==> config.mk <==
export PLATFORM = asap7
export DESIGN_NAME = line_burst_adapter
export DESIGN_NICKNAME = d
export VERILOG_FILES = /design/src/rtl/line_burst_adapter.sv
export SDC_FILE = /design/constraint.sdc
export NUM_CORES = 1
export LEC_CHECK = 0
export BUFFER_PORTS_ARGS = -buffer_cell BUFx4_ASAP7_75t_R
export CAP_MARGIN = 5
export CELL_PAD_IN_SITES_DETAIL_PLACEMENT = 0
export CELL_PAD_IN_SITES_GLOBAL_PLACEMENT = 1
export CORE_MARGIN = 2.5
export CORE_UTILIZATION = 43
export CORNER = BC
export CTS_BUF_LIST = BUFx4_ASAP7_75t_R
export DETAILED_ROUTE_END_ITERATION = 7
export GPL_TIMING_DRIVEN = 0
export PLACE_DENSITY = 0.81
export SLEW_MARGIN = 20
export SYNTH_ARGS = -nofsm -noshare
export SYNTH_HDL_FRONTEND = slang
export SYNTH_SLANG_ARGS = --single-unit
==> constraint.sdc <==
# times in ps, capacitances in fF
create_clock -name clk -period 220 [get_ports clk]
set_input_delay 44 -clock clk [delete_from_list [all_inputs] [get_ports clk]]
set_output_delay 44 -clock clk [all_outputs]
set_load 2 [all_outputs]
==> src/rtl/line_burst_adapter.sv <==
// Adapts single-cycle cache line requests into fixed-length beat bursts toward memory.
// Reads assemble beats into line_rdata; write-backs serialise a latched line one beat at a time.
module line_burst_adapter #(
  parameter int unsigned s_offset = 5,
  parameter int unsigned s_line   = 256,
  parameter int unsigned s_burst  = 64,
  parameter int unsigned beats    = s_line / s_burst
) (
  input  logic               clk,
  input  logic               rst_n,
  input  logic               line_read,
  input  logic               line_write,
  input  logic [31:0]        line_address,
  input  logic [s_line-1:0]  line_wdata,
  output logic [s_line-1:0]  line_rdata,
  output logic               line_resp,
  output logic               burst_read,
  output logic               burst_write,
  output logic [31:0]        burst_address,
  output logic [s_burst-1:0] burst_wdata,
  input  logic [s_burst-1:0] burst_rdata,
  input  logic               burst_resp
);

  localparam int unsigned KW = (beats > 1) ? $clog2(beats) : 1;

  localparam logic [1:0] IDLE  = 2'd0;
  localparam logic [1:0] READ  = 2'd1;
  localparam logic [1:0] WRITE = 2'd2;
  localparam logic [1:0] DONE  = 2'd3;

  logic [1:0]        state_q, state_d;
  logic [KW-1:0]     k_q, k_d;
  logic [31:0]       addr_q, addr_d;
  logic [s_line-1:0] wbuf_q, wbuf_d;
  logic [s_line-1:0] rdata_q, rdata_d;

  logic [31:0] aligned_addr;
  logic        last_beat;
  logic [KW-1:0] k_inc;

  always_comb begin
    aligned_addr = line_address;
    aligned_addr[s_offset-1:0] = '0;
  end

  assign last_beat = (k_q == KW'(beats - 1));
  assign k_inc     = last_beat ? '0 : k_q + KW'(1);

  // Next-state, beat counter and data capture.
  always_comb begin
    state_d = state_q;
    k_d     = k_q;
    addr_d  = addr_q;
    wbuf_d  = wbuf_q;
    rdata_d = rdata_q;
    case (state_q)
      IDLE: begin
        if (line_read) begin
          state_d = READ;
          k_d     = '0;
          addr_d  = aligned_addr;
        end else if (line_write) begin
          state_d = WRITE;
          k_d     = '0;
          addr_d  = aligned_addr;
          wbuf_d  = line_wdata;
        end
      end
      READ: begin
        if (burst_resp) begin
          for (int unsigned i = 0; i < beats; i++) begin
            if (k_q == KW'(i)) rdata_d[i*s_burst +: s_burst] = burst_rdata;
          end
          k_d = k_inc;
          if (last_beat) state_d = DONE;
        end
      end
      WRITE: begin
        if (burst_resp) begin
          k_d = k_inc;
          if (last_beat) state_d = DONE;
        end
      end
      DONE:    state_d = IDLE;
      default: state_d = IDLE;
    endcase
  end

  always_ff @(posedge clk) begin
    if (!rst_n) begin
      state_q <= IDLE;
      k_q     <= '0;
      addr_q  <= '0;
      wbuf_q  <= '0;
      rdata_q <= '0;
    end else begin
      state_q <= state_d;
      k_q     <= k_d;
      addr_q  <= addr_d;
      wbuf_q  <= wbuf_d;
      rdata_q <= rdata_d;
    end
  end

  // Current write beat selected from the latched line.
  always_comb begin
    burst_wdata = '0;
    for (int unsigned i = 0; i < beats; i++) begin
      if (k_q == KW'(i)) burst_wdata = wbuf_q[i*s_burst +: s_burst];
    end
  end

  assign burst_read    = (state_q == READ);
  assign burst_write   = (state_q == WRITE);
  assign line_resp     = (state_q == DONE);
  assign burst_address = addr_q;
  assign line_rdata    = rdata_q;

endmodule

==> impl_metrics.yaml, run 1 <==
run_status:
  outcome: "finished with violations"
  violations: "negative setup slack"
floorplanning:
  fp-row-count: 103
  die_y_um: 33.1
  die_x_um: 33.1
  core_region_area_um2: 779
  dieArea_mm2: 0.00110
  top_level_ports: 712
  start_util_pct: 43.6
layout:
  antenna_cells: 0
  drive_above_1_share_pct: 62.5
  stdcell_area_um2: 510
  final_nets: 4488
  synthToLayoutAreaGrowth_pct: 50.2
  layout_commonest_cell: "BUFx2"
  final_cell_mix: "797 x BUFx2, 785 x BUFx4, 604 x OA211x2"
placement:
  postPlaceCellArea_um2: 419
  portBuffers: 700
  gp_congestion: 0.599
  hpwl_um: 9970
worst_setup_path:
  critPathBufInv: 4
  criticalPathCategory: "reg -> out"
  path_common_cell: "BUFx12f"
  cp-start-kind: "register"
  cp_slowest_cell: "DFFHQNx1"
  regToRegSetupSlack_ps: -21
  cp_slowest_stage_delay_ps: 42
  cpLargestDelayFamily: "buffers and inverters"
  cp_cell_sequence: "BUFx6f, BUFx12f, BUFx12f, NAND2x2, OA211x2, AO21x1, BUFx4f"
  arrival_ps: 257
  ff2ff_path_depth: 9
  cp.depth: 7
  reg2reg_from: "k_q[0]"
  cp-end-kind: "primary output"
  reg2reg_to: "line_rdata[237]"
  critPathMaxFanout: 7
  crit_required_ps: 176
power:
  power_density_mw_per_mm2: 17500
  power_w: 0.00892
  peakVddDrop_mv: 6.87
  p_leak_nw: 372
global_routing:
  grt_pass1_wl_um: 18200
  grt_overflow: 0
  grt_max_degree: 14
  grt_use_total_pct: 13.5
  first_global_vias: 28400
sta:
  max-slew-margin-rel_pct: 84.7
  hold_viol: 0
  grt_setup_unrepaired: "true"
  final.setup.worst_slack_ps: -81.5
  report.final.slew_viol_count: 0
  fin_skew_ps: 5.94
  setup_viol: 175
  period_share_pct: 137
  period_needed_ps: 301
  worst_slew_pin_slew_ps: 49.1
  fmax_ghz: 3.32
detailed_routing:
  dr_total_vias: 31500
  drt.antenna.violating_nets: 0
  firstDrtPassIters: 4
  routedWlPerCell_um: 2.96
  vias_per_cell: 7.08
  drcViolationCount: 0
  drtIter0Drc: 659
  totalWireLength_um: 13100
logic_synthesis:
  yosysWarnings: 1
  synth_top_area_cell: "DFFHQNx1"
  synth.top_cells.by_area: "DFFHQNx1 47%, OA211x2 21%, NAND2x1 16%, INVx1 4.5%, BUFx2 3.0%"
  netlist_instances: 2556
  yosys.area_share.simple_pct: 17.7
  synth_compound_area_share_pct: 24.9
  ys_seq_area_share_pct: 46.6
  synth-adder-area-share_pct: 0
  synth.distinct_cells: 23
  ys_seq_elements: 543
  netlist.area_leader.share_pct: 46.6
  synth_area_um2: 340
  synth_comb_area_leader: "compound AO/OA/AOI/OAI gates"
  syn-mean-instance-area_um2: 0.133
  synthXorXnorAreaFrac_pct: 0
cts:
  cts_max_level: 3
  cts_sinks: 543
  clockRootBuffer: "BUFx4"
  clk_pin_slew_ps: 15
  tritoncts: "done"
  clk_path_buf_depth: 3
  cts_buffers: 93
  clock_latency_ps: 81
worst_hold_path:
  worstHoldStart: "burst_resp"
  min_to: "k_q[0]"
  holdCritPathClass: "in -> reg"
  min_path_cells: 3
job:
  cap_viol_max_count: 0
## worst reg2reg max path, stage delays in order (launching register included)
cell and delay, ps:
DFFHQNx1 41, BUFx3 19, BUFx6f 17, BUFx6f 14
BUFx6f 11, OR5x1 39, BUFx6f 22, BUFx12f 33
NAND2x2 13, OA211x2 20
## where the power goes
| group | switching [W] | internal (W) |
|---|---|---|
| Sequential | 0.000156 | 0.00400 |
| Combinational | 0.000785 | 0.00114 |
| Clock | 0.00141 | 0.00143 |
## through the flow
stage               setup WS (ps)  hold slack (ps)  instances  TNS (ps)  util, %
floorplan                    12.5             54.4       2560         0        -
global placement            -35.2             55.5       3518     -1382     53.7
detailed placement          -34.6             55.3       3518     -1424     53.7
CTS                         -86.0          0.00342       4397     -5261     63.3
global route                -92.5            0.733       4446     -7582     65.5
finish                      -81.5             9.13       4446     -6014     65.5
## worst max path at each step
stage                       to  slack (ps)   start
2_1_floorplan  burst_wdata[41]          13  k_q[0]
3_3_place_gp   burst_wdata[55]         -35  k_q[0]
3_5_place_dp   burst_wdata[58]         -35  k_q[0]
4_1_cts        burst_wdata[46]         -86  k_q[0]
5_1_grt        burst_wdata[49]         -93  k_q[0]
6_report       burst_wdata[49]         -81  k_q[0]
## Yosys cell counts
library cell and n:
BUFx3 46, BUFx2 139, OA21x2 6, OA211x2 604
DFFHQNx1 543, OR5x1 2, OAI21x1 65, OR2x2 64
BUFx12f 7, AND4x1 3, INVx1 353, BUFx5 1
INVx2 1, NOR2x1 1, TIELOx1 1, BUFx6f 26
BUFx4f 7, AO21x1 67, BUFx4 3, NAND2x1 606
AND2x2 3, OR3x1 4, OR4x1 4
## cell type report
class                   count  area (µm²)
flip-flops and latches    543         158
clock inverters            21        1.33
clock buffers             131        13.4
plain buffers             226        28.8
fillers                  3863         269
multi-input cells        1429         149
repair buffers           1479         136
well taps                 258        7.52
tie cells                   5       0.219
inverters                 354        15.6
## kinds of logic (layout without fill, tap and decap cells)
family / after synthesis / count (layout)
AOI/OAI and AO/OA: 742 / 742
and+or+nand+nor: 687 / 687
buffers and inverters: 583 / 2211
DFF: 543 / 543
other: 1 / 5
## what timing repair did
| action | 4_1_cts | 5_1_grt |
|---|---|---|
| hold buffers | 701 | 4 |
| gates cloned | 9 | 31 |
| setup endpoints to repair | 67 | 518 |
| endpoints found under the hold margin | 541 | 10 |
| resized for setup | 191 | 260 |
| pin swaps | 32 | 61 |
| setup buffers | 17 | 18 |
## registers in the layout (all words and copies together), names as in the netlist
name / count
state_q: 2
line_rdata: 256
k_q: 2
burst_address: 27
wbuf_q: 256
## layer usage
| layer | wire length [µm] | global-route usage (%) |
|---|---|---|
| M7 | 0 | 0 |
| M6 | 0 | 0 |
| M5 | 701 | 4.61 |
| M4 | 2130 | 7.70 |
| M3 | 5820 | 25.5 |
| M2 | 4490 | 28.4 |
Power figures use the tool's default switching activity.
==> run 2, diff against run 1 <==
Settings changed: ABC_AREA from default to 1, CORE_UTILIZATION 43 to 44, RECOVER_POWER from default to 25.
==> impl_metrics.yaml, run 2 <==
sta:
  report.final.slew_viol_count: 0
  hold-worst-slack_ps: 7.76
  period_share_pct: 142
  grt_setup_unrepaired: "true"
  worst_slew_pin_slew_ps: 87.1
  period_needed_ps: 313
  fmax_ghz: 3.19
  setup_tns_ps: -5850
  fin_skew_ps: 5.64
  max-slew-margin-rel_pct: 72.8
  hold_viol: 0
  setup_viol: 129
  final.setup.worst_slack_ps: -93.1
logic_synthesis:
  ys_seq_area_share_pct: 40.8
  synth-main-ff-cell: "DFFHQNx1"
  netlist_instances: 3022
  synth.distinct_cells: 28
  syn-mean-instance-area_um2: 0.128
  ys_async_sr_fraction_pct: 0
  yosys.area_share.simple_pct: 28.3
  synth_area_um2: 388
  synth_top_area_cell: "DFFHQNx1"
  synth-adder-area-share_pct: 0
  ys_seq_elements: 543
  netlist.area_leader.share_pct: 40.8
  synthXorXnorAreaFrac_pct: 0.0827
  synth_comb_area_leader: "simple AND/OR/NAND/NOR gates"
  synth.top_cells.by_area: "DFFHQNx1 41%, NOR2x1 13%, OAI21x1 7.8%, AOI21x1 5.9%, AND2x2 5.9%"
  yosysWarnings: 1
  post-synth-top-count-cell: "NOR2x1"
  synthTopCellsByCount: "567 x NOR2x1, 543 x DFFHQNx1, 293 x INVx1, 261 x AND2x2, 258 x OAI21x1"
  synth_compound_area_share_pct: 20.9
global_routing:
  busiest_layer: "M2"
  grt_overflow: 0
  grt_pass1_wl_um: 19400
  use_m3_pct: 25.7
  use_m4_pct: 6.22
  grt_use_total_pct: 13.4
  grt_max_degree: 13
  grt_util_m2_pct: 27.5
  first_global_vias: 31400
layout:
  synthToLayoutAreaGrowth_pct: 48.8
  antenna_cells: 0
  final_util_pct: 66.1
  final_cells: 5210
  stdcell_area_um2: 577
  final_nets: 5224
  layout_commonest_cell: "BUFx2"
  drive_above_1_share_pct: 52.3
  final_cell_mix: "948 x BUFx2, 804 x BUFx4, 541 x DFFHQNx1"
  fillers: 4652
power:
  sw_frac_of_total_pct: 33.5
  p_switching_w: 0.00474
  clockPowerShare_pct: 21.9
  combPwrFrac_pct: 43.6
  power_density_mw_per_mm2: 24500
  peakVddDrop_mv: 7.55
  p_int_w: 0.00941
  p_leak_nw: 404
  p_seq_share_pct: 34.5
floorplanning:
  core_region_area_um2: 872
  top_level_ports: 712
  die_y_um: 34.7
  die_x_um: 34.7
  fp-row-count: 109
  start_util_pct: 44.4
  dieArea_mm2: 0.00120
run_status:
  violations: "negative setup slack"
  outcome: "finished with violations"
worst_setup_path:
  crit_required_ps: 176
  criticalPathCategory: "reg -> out"
  cp-start-kind: "register"
  critPathMaxFanout: 5
  cp-end-kind: "primary output"
  arrival_ps: 269
detailed_routing:
  drtIter0Drc: 401
  routedWlPerCell_um: 2.77
  vias_per_cell: 6.65
  totalWireLength_um: 14400
  dr_total_vias: 34600
  drt.antenna.violating_nets: 0
  firstDrtPassIters: 4
  drcViolationCount: 0
placement:
  portBuffers: 700
  placed_cells: 3999
  gp_congestion: 0.604
  hpwl_um: 10300
  postPlaceCellArea_um2: 467
cts:
  cts_sinks: 543
  cts_buffers: 99
  clk_pin_slew_ps: 13
  cts_max_level: 3
  tritoncts: "done"
  clk_path_buf_depth: 3
  clock_latency_ps: 83
  clockRootBuffer: "BUFx4"
worst_hold_path:
  holdCritPathClass: "in -> reg"
job:
  cap_viol_max_count: 0
run 2: kinds of logic after synthesis:
family | count (synthesis)
AND/OR/NAND/NOR | 1182
AO/OA/AOI/OAI | 765
flip-flops | 543
buffers and inverters | 529
XOR/XNOR | 2
other | 1
run 2: critical path, cell delays in order (launching register included):
cell	delay, ps
DFFHQNx2	51
BUFx6f	16
NOR2x2	13
INVx5	12
BUFx12f	15
BUFx12f	15
NOR2x2	6
OR4x1	34
BUFx4f	18
run 2: power by group through the flow:
| stage | clock, W | sequential, W | combinational, W |
|---|---|---|---|
| 4_1_cts | 0.00311 | 0.00486 | 0.00560 |
| 3_3_place_gp | 0 | 0.00498 | 0.00476 |
| 3_5_place_dp | 0 | 0.00498 | 0.00477 |
| 6_report | 0.00310 | 0.00488 | 0.00616 |
| 5_1_grt | 0.00325 | 0.00490 | 0.00635 |
| 2_1_floorplan | 0 | 0.00495 | 0.00349 |
run 2: per-layer routing:
layer / wire (µm) / vias up
M7: 0 / -
M6: 30 / 2
M5: 1170 / 10
M4: 1800 / 659
M3: 6610 / 2367
M2: 4820 / 18400
M1: - / 13200
run 2: final cells by class:
cell class	instances	area (µm²)	share of cell area, %
Multi-Input combinational cell	1949	193	33.4
Sequential cell	543	158	27.4
Timing Repair Buffer	1739	156	27.0
Buffer	228	31.6	5.48
Clock buffer	150	15.3	2.65
Inverter	298	13.4	2.32
Tap cell	273	7.96	1.38
Clock inverter	21	1.22	0.212
Timing Repair inverter	4	0.306	0.0531
Tie cell	5	0.219	0.0379
run 2: worst paths after layout:
check                  start               to  slack (ps)  cells past startpoint
min reg2reg  line_rdata[194]  line_rdata[194]          45                      2
max                   k_q[1]  burst_wdata[25]         -93                      8
max reg2reg       state_q[0]      wbuf_q[208]         -10                     12
min           line_wdata[90]       wbuf_q[90]           8                      5
run 2: stage by stage:
step | total power, W | setup slack, ps
final | 0.0141 | -93.1
after global routing | 0.0145 | -110
after CTS | 0.0136 | -97.4
after detailed placement | 0.00976 | -33.3
after global placement | 0.00974 | -33.5
after floorplan | 0.00844 | 13.2
run 2: repair_timing:
item                       4_1_cts  5_1_grt
setup endpoints to repair       67      192
gates resized for setup        139      252
gates cloned                     9       31
pin swaps                        8      105
hold buffers                   843      139
setup buffers                   29       21
hold endpoints to repair       543      162
==> run 3, diff against run 2 <==
Clock period 220 ps to 340 ps, I/O delays scaled along.
==> impl_metrics.yaml, run 3 (synthesized netlist as in run 2, its figures left out) <==
worst_setup_path:
  reg2reg_from: "state_q[1]"
  regToRegSetupSlack_ps: 98
  criticalPathCategory: "reg -> out"
  arrival_ps: 267
  ff2ff_path_depth: 8
  critPathBufInv: 4
  cp_cell_sequence: "BUFx6f, AND2x4, INVx8, BUFx12f, NOR2x1, OR4x1, BUFx4"
  cp-start-kind: "register"
  cp-startpoint: "k_q[1]"
  cp-end-kind: "primary output"
  critPathMaxFanout: 8
  crit_end: "burst_wdata[8]"
  cp_slowest_cell: "DFFHQNx2"
  cp.depth: 7
  cp_slowest_stage_delay_ps: 50
  crit_required_ps: 272
  cpLargestDelayFamily: "buffers and inverters"
  reg2reg_to: "wbuf_q[110]"
placement:
  placed_cells: 3999
  portBuffers: 700
  gp_congestion: 0.604
  postPlaceCellArea_um2: 467
  hpwl_um: 10300
sta:
  setup_viol: 0
  worst_slew_pin_slew_ps: 89.0
  fmax_ghz: 2.99
  report.final.slew_viol_count: 0
  max-slew-margin-rel_pct: 72.2
  period_needed_ps: 335
  grt_setup_unrepaired: "true"
  period_share_pct: 98.5
  hold-worst-slack_ps: 9.03
  hold_viol: 0
  fin_skew_ps: 5.13
  setup_tns_ps: 0
floorplanning:
  start_util_pct: 44.4
  core_region_area_um2: 872
  die_x_um: 34.7
  fp-row-count: 109
  top_level_ports: 712
  die_y_um: 34.7
  dieArea_mm2: 0.00120
layout:
  synthToLayoutAreaGrowth_pct: 32.4
  antenna_cells: 0
  stdcell_area_um2: 513
  final_cells: 4517
  layout_commonest_cell: "BUFx4"
  final_cell_mix: "813 x BUFx4, 546 x NOR2x1, 541 x DFFHQNx1"
  final_nets: 4531
  drive_above_1_share_pct: 44.3
power:
  peakVddDrop_mv: 4.94
  p_switching_w: 0.00288
  p_int_w: 0.00566
  p_seq_share_pct: 36.9
  clockPowerShare_pct: 23.4
  sw_frac_of_total_pct: 33.8
  combPwrFrac_pct: 39.7
  power_density_mw_per_mm2: 16600
  p_leak_nw: 345
global_routing:
  first_global_vias: 28200
  grt_pass1_wl_um: 18200
  grt_max_degree: 13
  grt_use_total_pct: 12.7
  grt_overflow: 0
cts:
  cts_max_level: 3
  clk_pin_slew_ps: 14
  clk_path_buf_depth: 3
  clock_latency_ps: 83
  clockRootBuffer: "BUFx4"
  cts_buffers: 99
  cts_sinks: 543
  tritoncts: "done"
detailed_routing:
  firstDrtPassIters: 4
  m3RoutedLength_um: 5770
  drt.antenna.violating_nets: 0
  dr_total_vias: 30600
  drtIter0Drc: 366
  wl_m4_um: 1690
  totalWireLength_um: 13200
  wl_m2_um: 4590
  routedWlPerCell_um: 2.93
  drcViolationCount: 0
  vias_per_cell: 6.77
worst_hold_path:
  holdCritPathClass: "in -> reg"
job:
  cap_viol_max_count: 0
run_status:
  outcome: "finished clean"
==> run 3: how the worst min path moves through the flow <==
| stage | startpoint | end | slack, ps | cells past startpoint |
|---|---|---|---|---|
| 5_1_grt | burst_rdata[42] | line_rdata[42] | 0.05 | 3 |
| 3_5_place_dp | line_rdata[229] | line_rdata[229] | 45 | 2 |
| 4_1_cts | line_wdata[191] | wbuf_q[191] | 0.02 | 3 |
| 2_1_floorplan | line_rdata[192] | line_rdata[192] | 44 | 2 |
| 6_report | burst_rdata[18] | line_rdata[210] | 9 | 3 |
| 3_3_place_gp | line_rdata[213] | line_rdata[213] | 45 | 2 |
==> run 3: worst register-to-register path: cells and delay by family, from the launching register on <==
family / cells / stage delay (ps)
compound gates: 1 / 19
buf+inv: 4 / 134
flops: 1 / 34
simple gates: 3 / 44
==> run 3: stage by stage <==
step | total power [W] | setup WS (ps) | util (%)
3_3_place_gp | 0.00631 | 62.5 | 53.6
2_1_floorplan | 0.00546 | 109 | -
5_1_grt | 0.00878 | -11.1 | 58.8
6_report | 0.00854 | 5.21 | 58.8
4_1_cts | 0.00848 | 0.261 | 58.2
3_5_place_dp | 0.00631 | 62.7 | 53.6
==> run 3: repair_timing <==
item	in CTS	in global routing
cloned	5	9
endpoints found under the hold margin	265	65
setup buffers	13	7
hold buffers	265	48
resized for setup	93	85
pin swaps	5	33
setup endpoints to repair	60	63
==> run 3: layer usage <==
layer / global-route usage (%) / vias up / share of wire, %
M3: 23.5 / 1908 / 44
M5: 6.32 / 4 / 8.7
M6: 0.112 / 0 / 0.091
M2: 26.0 / 16300 / 35
M1: - / 11800 / -
M4: 6.79 / 603 / 13
M7: 0 / - / 0
==> run 3: cell type report <==
cell class	instances	area [µm²]
Clock buffer	150	15.3
Tap cell	273	7.96
Multi-Input combinational cell	1949	192
Timing Repair Buffer	1044	99.0
Buffer	231	25.2
Tie cell	5	0.219
Sequential cell	543	158
Timing Repair inverter	3	0.277
Inverter	298	13.4
Fill cell	4910	359
Clock inverter	21	1.22
==> run 3: power by group through the flow <==
| stage | Clock, W | Sequential, W | Combinational (W) |
|---|---|---|---|
| floorplan | 0 | 0.00320 | 0.00226 |
| global placement | 0 | 0.00322 | 0.00308 |
| detailed placement | 0 | 0.00322 | 0.00309 |
| CTS | 0.00201 | 0.00315 | 0.00332 |
| global route | 0.00210 | 0.00317 | 0.00352 |
| finish | 0.00200 | 0.00315 | 0.00339 |
